`src/rtl/bus_timer.sv`:
```
// Memory-mapped 64-bit timer with an 8-bit prescaler, a 64-bit compare register and a sticky match flag.
// Zero-wait-state combinational reads; byte-masked writes land on the rising clock edge.
module bus_timer #(
   parameter logic [31:0] BASE_ADDRESS = 32'h0001_0000
) (
   input  logic        clock,
   input  logic        reset,
   input  logic [31:0] bus_address,
   output logic [31:0] bus_read_data,
   input  logic [31:0] bus_write_data,
   input  logic [3:0]  bus_byte_enable,
   input  logic        bus_read_enable,
   input  logic        bus_write_enable,
   output logic        timer_irq
);

   localparam int unsigned WORD_W   = 32;
   localparam int unsigned TIME_W   = 64;
   localparam int unsigned PRESC_W  = 8;
   localparam logic [WORD_W-1:0] CTRL_MASK = 32'h0000_FF03;

   localparam logic [2:0] OFF_MTIME_LO    = 3'd0;
   localparam logic [2:0] OFF_MTIME_HI    = 3'd1;
   localparam logic [2:0] OFF_MTIMECMP_LO = 3'd2;
   localparam logic [2:0] OFF_MTIMECMP_HI = 3'd3;
   localparam logic [2:0] OFF_CTRL        = 3'd4;
   localparam logic [2:0] OFF_STATUS      = 3'd5;

   logic                sel;
   logic                wr;
   logic [2:0]          offset;
   logic                tick;
   logic                match;
   logic                clr;
   logic                ctrl_en;
   logic                ctrl_irq_en;
   logic [PRESC_W-1:0]  ctrl_prescale;

   logic [TIME_W-1:0]   mtime_q,    mtime_d;
   logic [TIME_W-1:0]   mtimecmp_q, mtimecmp_d;
   logic [WORD_W-1:0]   ctrl_q,     ctrl_d;
   logic [PRESC_W-1:0]  count_q,    count_d;
   logic                pending_q,  pending_d;

   // The two low address bits are byte lanes and carry no register selection.
   logic unused_addr_bits;
   assign unused_addr_bits = ^bus_address[1:0];

   function automatic logic [WORD_W-1:0] merge_bytes(input logic [WORD_W-1:0] old_val,
                                                     input logic [WORD_W-1:0] new_val,
                                                     input logic [3:0]        be);
      logic [WORD_W-1:0] res;
      res = old_val;
      for (int b = 0; b < 4; b++) begin
         if (be[b]) res[8*b +: 8] = new_val[8*b +: 8];
      end
      return res;
   endfunction

   assign sel           = (bus_address[31:5] == BASE_ADDRESS[31:5]);
   assign offset        = bus_address[4:2];
   assign wr            = sel && bus_write_enable;
   assign ctrl_en       = ctrl_q[0];
   assign ctrl_irq_en   = ctrl_q[1];
   assign ctrl_prescale = ctrl_q[15:8];
   assign tick          = ctrl_en && (count_q == ctrl_prescale);
   assign match         = (mtime_q >= mtimecmp_q);
   assign clr           = wr && (offset == OFF_STATUS) && bus_byte_enable[0] && bus_write_data[0];
   assign timer_irq     = pending_q & ctrl_irq_en;

   // Next-state for all registers; a bus write to an mtime half suppresses that cycle's tick.
   always_comb begin
      count_d    = count_q;
      mtime_d    = mtime_q;
      mtimecmp_d = mtimecmp_q;
      ctrl_d     = ctrl_q;
      pending_d  = pending_q;

      if (!ctrl_en)  count_d = '0;
      else if (tick) count_d = '0;
      else           count_d = count_q + PRESC_W'(1);

      if (tick) mtime_d = mtime_q + TIME_W'(1);

      if (wr) begin
         unique case (offset)
            OFF_MTIME_LO:    mtime_d = {mtime_q[63:32],
                                        merge_bytes(mtime_q[31:0], bus_write_data, bus_byte_enable)};
            OFF_MTIME_HI:    mtime_d = {merge_bytes(mtime_q[63:32], bus_write_data, bus_byte_enable),
                                        mtime_q[31:0]};
            OFF_MTIMECMP_LO: mtimecmp_d[31:0]  = merge_bytes(mtimecmp_q[31:0], bus_write_data,
                                                             bus_byte_enable);
            OFF_MTIMECMP_HI: mtimecmp_d[63:32] = merge_bytes(mtimecmp_q[63:32], bus_write_data,
                                                             bus_byte_enable);
            OFF_CTRL:        ctrl_d = merge_bytes(ctrl_q, bus_write_data, bus_byte_enable) & CTRL_MASK;
            default:         ;
         endcase
      end

      if (match)    pending_d = 1'b1;
      else if (clr) pending_d = 1'b0;
   end

   always_ff @(posedge clock) begin
      if (reset) begin
         mtime_q    <= '0;
         mtimecmp_q <= '1;
         ctrl_q     <= '0;
         count_q    <= '0;
         pending_q  <= 1'b0;
      end else begin
         mtime_q    <= mtime_d;
         mtimecmp_q <= mtimecmp_d;
         ctrl_q     <= ctrl_d;
         count_q    <= count_d;
         pending_q  <= pending_d;
      end
   end

   // Read data is zero when unselected so it can be OR-combined with other responders.
   always_comb begin
      bus_read_data = '0;
      if (sel && bus_read_enable) begin
         unique case (offset)
            OFF_MTIME_LO:    bus_read_data = mtime_q[31:0];
            OFF_MTIME_HI:    bus_read_data = mtime_q[63:32];
            OFF_MTIMECMP_LO: bus_read_data = mtimecmp_q[31:0];
            OFF_MTIMECMP_HI: bus_read_data = mtimecmp_q[63:32];
            OFF_CTRL:        bus_read_data = ctrl_q;
            OFF_STATUS:      bus_read_data = {31'd0, pending_q};
            default:         bus_read_data = '0;
         endcase
      end
   end

endmodule

```
`config.mk`:
```
export PLATFORM = asap7
export DESIGN_NAME = bus_timer
export DESIGN_NICKNAME = d
export VERILOG_FILES = /design/src/rtl/bus_timer.sv
export SDC_FILE = /design/constraint.sdc
export NUM_CORES = 1
export LEC_CHECK = 0
export BUFFER_PORTS_ARGS = -buffer_cell BUFx3_ASAP7_75t_R
export CORE_ASPECT_RATIO = 0.9
export CORE_MARGIN = 1
export CORE_UTILIZATION = 35
export CORNER = TC
export DETAILED_ROUTE_END_ITERATION = 16
export GPL_ROUTABILITY_DRIVEN = 0
export SLEW_MARGIN = 20
export SYNTH_ARGS = -nofsm -noshare
export SYNTH_HDL_FRONTEND = slang
export SYNTH_SLANG_ARGS = --single-unit
```
`constraint.sdc`:
```
# times in ps, capacitances in fF
create_clock -name clock -period 480 [get_ports clock]
set_clock_uncertainty 10 [all_clocks]
set_input_delay 24 -clock clock [delete_from_list [all_inputs] [get_ports clock]]
set_output_delay 24 -clock clock [all_outputs]
set_load 0.5 [all_outputs]
```
==> impl_metrics.env, run 1 <==
export IMPL_power_frac_comb_pct=7.7
export IMPL_dp_cells=1541
export IMPL_yosysWarningCount=1
export IMPL_max_vdd_ir_drop_mv=3.10
export IMPL_rsz0062_at_grt="no"
export IMPL_fill_cells=2251
export IMPL_slew_violations=0
export IMPL_ys_top_cells_by_area="DFFHQNx1 (26%), NAND2x1 (6.3%), AO21x1 (6.1%)"
export IMPL_worstReg2RegStart="mtime_q[10]"
export IMPL_crit_arrival_ps=478
export IMPL_nets=1565
export IMPL_cts_inserted_buffers=17
export IMPL_final_cell_mix="DFFHQNx1 (147), BUFx3 (147), NAND2x1 (116)"
export IMPL_required_ps=537
export IMPL_ys_ff_latch=147
export IMPL_startpoint="mtime_q[10]"
export IMPL_avgSynthCellArea_um2=0.119
export IMPL_h_tree_depth=4
export IMPL_synthesis_area_um2=162
export IMPL_std_cell_rows=75
export IMPL_fin_util_pct=40.2
export IMPL_p_sw_mw=0.208
export IMPL_ios=105
export IMPL_max_slew_margin_rel_pct=44.9
export IMPL_antennaDiodeCount=0
export IMPL_dr_wl_m4_um=512
export IMPL_max_cap_violations=0
export IMPL_syn_num_nets=1427
export IMPL_fin_crit_sh_pct=87.8
export IMPL_post_place_ws_ps=63.5
export IMPL_grt_max_degree=50
export IMPL_status="finished clean"
export IMPL_internal_power_mw=0.710
export IMPL_drive_above_1_share_pct=40.8
export IMPL_fmax_mhz=2370
export IMPL_leakagePower_nw=190
export IMPL_die_h_um=22.4
export IMPL_clock_sinks=147
export IMPL_slowest_delay_ps=79
export IMPL_crit_path_top_delay_cell="DFFHQNx1"
export IMPL_detail_route_wirelength_mm=4.80
export IMPL_cts_root_buf="BUFx8"
export IMPL_drt_iter0_drc=388
export IMPL_fin_setup_tns_ps=0
export IMPL_viasPerCell=8.45
export IMPL_reg2reg_to="mtime_q[51]"
export IMPL_yosysTopAreaCell="DFFHQNx1"
export IMPL_m2_length_mm=2.02
export IMPL_endpoint="mtime_q[51]"
export IMPL_numPortBuffers=102
export IMPL_setup_worst_path_start_class="register"
export IMPL_crit_path_max_fanout=16
export IMPL_vias=13999
export IMPL_die_area_um2=553
export IMPL_min_period_ps=422
export IMPL_crit_buf_inv=2
export IMPL_crit_top_cell="OR3x1"
export IMPL_multi_input_area_um2=106
export IMPL_path_class="reg2reg"
export IMPL_grt_pass1_wl_mm=7.03
export IMPL_dp_hpwl_mm=3.48
export IMPL_clk_latency_ps=82
export IMPL_dr_pass1_iters=4
export IMPL_drc=0
export IMPL_cts_setup_buffers=0
export IMPL_seqPwrFrac_pct=39.7
export IMPL_clockBufferDepth=2
export IMPL_postSynthCellCount=1355
export IMPL_ant_nets=0
export IMPL_wl_m3_mm=2.19
export IMPL_area_growth_syn_to_layout_pct=13.9
export IMPL_tightest_slew_ps=176
export IMPL_die_w_um=24.7
export IMPL_overflow=0
export IMPL_p_clk_share_pct=52.5
export IMPL_cts_resized=0
export IMPL_globalRouteTotalUtil_pct=10.3
export IMPL_routedWlPerCell_um=2.90
export IMPL_power_density_mw_per_mm2=4980
export IMPL_core_area_um2=458
export IMPL_path_clk_slew_ps=13
export IMPL_hold_path_class="in2reg"
export IMPL_register_area_um2=42.9
export IMPL_sw_frac_of_total_pct=22.6
export IMPL_worstSetupPathDepth=9
export IMPL_critPathCaptureType="register"
export IMPL_stdcell_count=1656
export IMPL_ys_types=40
export IMPL_setup_viol=0
export IMPL_synth_top_cell_area_share_pct=26.5
export IMPL_hold_violations=0
export IMPL_path_delay_family="simple AND/OR/NAND/NOR gates"
export IMPL_start_util_pct=35.3
export IMPL_tritoncts="done"
export IMPL_seq_area_frac_synth_pct=26.5
export IMPL_worst_slack_ps=58.4
export IMPL_cp_cell_sequence="OR3x1, NOR2x1, AND4x1, NAND2x1, BUFx3, OR3x1, AO21x1, AOI221x1, BUFx2"
export IMPL_grt_pass1_vias=12061
export IMPL_rrSetupSlack_ps=58
export IMPL_reg2reg_depth=9
## registers in the layout (all words and copies together), names as in the netlist
name / cells
pending_q: 1
ctrl_q: 10
mtimecmp_q: 64
count_q: 8
mtime_q: 64
## cells in the mapped netlist, drive strengths merged
| cell | instances |
|---|---|
| AO32 | 13 |
| OAI22 | 50 |
| AO211 | 2 |
| OA22 | 16 |
| OR4 | 41 |
| XOR2 | 9 |
| INV | 106 |
| BUF | 112 |
| DFFHQN | 147 |
| NAND2 | 116 |
| NAND3 | 8 |
| AOI221 | 6 |
| OAI21 | 21 |
| AO222 | 2 |
| OA222 | 11 |
| OA221 | 2 |
| AND5 | 9 |
| NOR3 | 7 |
| AND4 | 25 |
| NOR2 | 47 |
| OR5 | 16 |
| OA31 | 3 |
| AOI21 | 19 |
| OA211 | 52 |
| AO221 | 9 |
| OR2 | 97 |
| AO31 | 1 |
| MAJ | 8 |
| XNOR2 | 36 |
| AO22 | 15 |
| AO21 | 112 |
| OR3 | 89 |
| OA33 | 1 |
| OA21 | 69 |
| AOI211 | 6 |
| AND3 | 25 |
| AOI22 | 5 |
| AND2 | 42 |
## how the worst min path moves through the flow
stage	from	end	slack [ps]	depth (start not counted)
after floorplan	bus_write_data[1]	mtime_q[1]	23	2
after global placement	bus_write_data[5]	mtime_q[5]	48	3
after detailed placement	bus_write_data[5]	mtime_q[5]	49	3
after CTS	bus_write_data[19]	mtime_q[19]	0.5	4
after global routing	bus_write_data[26]	mtime_q[26]	2	4
final	reset	mtimecmp_q[54]	3	3
## tightest hold or removal path: cells and delay by family
family,cells,cell delay (ps)
AOI/OAI and AO/OA,1,31
buffers and inverters,2,48
## stage by stage
step / total power, mW / instance area (um^2) / hold slack, ps
CTS: 0.920 / 184 / 0.473
finish: 0.918 / 184 / 3.13
global route: 0.935 / 184 / 2.14
detailed placement: 0.434 / 171 / 48.6
floorplan: 0.409 / 162 / 22.7
global placement: 0.434 / 171 / 48.1
## cell families (layout without fill, tap and decap cells)
family                   after synthesis  count (layout)  synth area share (%)
buffers and inverters                218             369                  8.09
AO/OA/AOI/OAI                        415             415                  30.4
XOR/XNOR                              45              45                  4.46
AND/OR/NAND/NOR                      522             522                  29.9
flip-flops                           147             147                  26.5
adder cells (fa/ha/maj)                8               8                 0.648
## power groups by stage
stage / combinational [mW] / sequential, mW / clock [mW]
detailed placement: 0.0594 / 0.375 / 0
global placement: 0.0593 / 0.375 / 0
CTS: 0.0705 / 0.365 / 0.484
global route: 0.0741 / 0.364 / 0.496
floorplan: 0.0343 / 0.375 / 0
finish: 0.0711 / 0.365 / 0.482
## metal layers
layer	GRT usage (%)	share of wire, %
M2	26.3	42
M3	19.5	46
M5	1.71	1.5
M6	0	0.021
M4	2.49	11
M7	0	0
## area by class of cell
type                    count  share of cell area (%)
multi-input cells         990                    57.5
flip-flops and latches    147                    23.2
repair buffers            231                    10.3
clock buffers              28                    3.89
inverters                 106                    2.52
well taps                 150                    2.37
clock inverters             4                   0.174
## what timing repair did
action | CTS | global route
hold endpoints to repair | 136 | 8
hold buffers | 78 | 5
setup endpoints to repair | 0 | 0
No activity file was read; power rests on OpenSTA's default activity.
==> run 2: changes to the inputs <==
Settings changed: ABC_AREA from default to 1.
==> impl_metrics.env, run 2 <==
export IMPL_postSynth_asyncResetShare_pct=0
export IMPL_die_area_um2=625
export IMPL_ios=105
export IMPL_avgSynthCellArea_um2=0.113
export IMPL_crit_arrival_ps=458
export IMPL_setup_worst_path_start_class="register"
export IMPL_cts_inserted_buffers=17
export IMPL_fmax_mhz=2480
export IMPL_cts_resized=0
export IMPL_ys_types=45
export IMPL_antennaDiodeCount=0
export IMPL_tritoncts="done"
export IMPL_grt_pass1_wl_mm=7.85
export IMPL_stdcell_count=1955
export IMPL_ys_top_cells_by_area="DFFHQNx1 (23%), OAI21x1 (8.6%), NOR2x1 (7.6%)"
export IMPL_detail_route_wirelength_mm=5.28
export IMPL_clk_latency_ps=83
export IMPL_globalRouteTotalUtil_pct=10.1
export IMPL_std_cell_rows=80
export IMPL_cts_setup_buffers=0
export IMPL_dp_cells=1835
export IMPL_die_w_um=26.2
export IMPL_slew_violations=0
export IMPL_viasPerCell=7.80
export IMPL_synth_commonest_cells="INVx1 (240), NOR2x1 (161), NAND2x1 (150)"
export IMPL_start_util_pct=35.4
export IMPL_crit_path_max_fanout=13
export IMPL_yosysMostFrequentCell="INVx1"
export IMPL_ys_ff_latch=147
export IMPL_crit_top_cell="INVx1"
export IMPL_ant_nets=0
export IMPL_cp_cell_sequence="INVx1, NOR2x1, AOI211x1, NAND2x1, NOR2x2, NAND2x2, NOR3x1, INVx1, NAND3x1, AOI21x1, BUFx2"
export IMPL_min_period_ps=403
export IMPL_synthesis_area_um2=185
export IMPL_max_vdd_ir_drop_mv=3.24
export IMPL_core_area_um2=523
export IMPL_worst_slack_ps=76.7
export IMPL_path_class="reg2reg"
export IMPL_critPathCaptureType="register"
export IMPL_post_place_ws_ps=96.4
export IMPL_rrSetupSlack_ps=77
export IMPL_drive_above_1_share_pct=29.0
export IMPL_vias=15252
export IMPL_clock_sinks=147
export IMPL_path_delay_family="simple AND/OR/NAND/NOR gates"
export IMPL_crit_path_top_delay_cell="DFFHQNx1"
export IMPL_cts_root_buf="BUFx8"
export IMPL_syn_num_nets=1707
export IMPL_tightest_slew_ps=172
export IMPL_overflow=0
export IMPL_yosysTopAreaCell="DFFHQNx1"
export IMPL_m2_length_mm=2.12
export IMPL_yosysWarningCount=1
export IMPL_slowest_delay_ps=63
export IMPL_grt_max_degree=45
export IMPL_drt_iter0_drc=244
export IMPL_clockBufferDepth=2
export IMPL_reg_top3="mtime_q x64, mtimecmp_q x64, ctrl_q x10"
export IMPL_routedWlPerCell_um=2.70
export IMPL_h_tree_depth=4
export IMPL_hold_path_class="in2reg"
export IMPL_synth_top_cell_area_share_pct=23.2
export IMPL_wl_m3_mm=2.52
export IMPL_fin_setup_tns_ps=0
export IMPL_hold_violations=0
export IMPL_postSynthCellCount=1635
export IMPL_final_common_cell="INVx1"
export IMPL_dp_hpwl_mm=4.12
export IMPL_nets=1854
export IMPL_setup_viol=0
export IMPL_dr_pass1_iters=5
export IMPL_numPortBuffers=102
export IMPL_area_growth_syn_to_layout_pct=13.1
export IMPL_max_cap_violations=0
export IMPL_final_cell_mix="INVx1 (239), NOR2x1 (161), NAND2x1 (150)"
export IMPL_power_density_mw_per_mm2=4870
export IMPL_max_slew_margin_rel_pct=46.3
export IMPL_seq_area_frac_synth_pct=23.2
export IMPL_required_ps=535
export IMPL_status="finished clean"
export IMPL_crit_buf_inv=3
export IMPL_dr_wl_m4_um=550
export IMPL_leakagePower_nw=196
export IMPL_die_h_um=23.8
export IMPL_rsz0062_at_grt="no"
export IMPL_path_clk_slew_ps=16
export IMPL_grt_pass1_vias=13814
export IMPL_fin_crit_sh_pct=84.0
export IMPL_drc=0
export IMPL_synth_ff_type="DFFHQNx1"
==> run 2: cells by family (layout without fill, tap and decap cells) <==
kind of cell               count (synthesis)  count (layout)  share of synthesized area (%)
adders and majority gates                 20              20                           1.42
DFF                                      147             147                           23.2
buffers and inverters                    335             495                           9.75
and+or+nand+nor                          575             575                           31.0
AOI/OAI and AO/OA                        520             520                           31.4
xor gates and xnor gates                  38              38                           3.31
==> run 2: power breakdown <==
group	switching (mW)	total, mW	internal (mW)
Combinational	0.0538	0.0961	0.0421
Sequential	0.000000000738	0.364	0.364
Clock	0.178	0.558	0.380
==> run 2: tightest hold or removal path, stage by stage <==
cell	delay (ps)
BUFx2	15
BUFx3	17
INVx1	19
AOI21x1	15
OAI21x1	9
NOR2x1	9
==> run 2: layout make-up <==
class | instances | area [um^2]
inverters | 258 | 11.6
repair buffers | 205 | 16.9
well taps | 160 | 4.67
fillers | 2629 | 313
clock inverters | 3 | 0.525
multi-input cells | 1153 | 124
flip-flops and latches | 147 | 42.9
clock buffers | 29 | 8.47
==> run 2: final timing paths <==
| path | start | endpoint | depth (start not counted) |
|---|---|---|---|
| max | ctrl_q[15] | mtime_q[39] | 11 |
| min | bus_write_data[21] | mtime_q[53] | 6 |
| max reg2reg | ctrl_q[15] | mtime_q[39] | 11 |
| min reg2reg | mtimecmp_q[38] | mtimecmp_q[38] | 1 |
==> run 2: what timing repair did <==
action	in CTS	in global routing
hold buffers	88	0
setup endpoints to repair	0	0
hold endpoints to repair	133	0
==> run 2: routing by layer <==
metal / up-vias / track usage, % / share of wire [%]
M1: 5751 / - / -
M2: 8456 / 24.0 / 40
M3: 960 / 20.3 / 48
M4: 85 / 3.19 / 10
M5: 0 / 1.65 / 1.7
M6: 0 / 0 / 0
M7: - / 0 / 0
==> run 2: through the flow <==
stage	power, mW	instance area (um^2)	hold slack, ps	utilization (%)
after detailed placement	0.459	194	40.2	37.1
after floorplan	0.432	185	20.5	-
after global placement	0.459	194	39.9	37.1
after global routing	1.04	209	2.25	40.0
final	1.02	209	2.64	40.0
after CTS	1.02	209	0.272	40.0
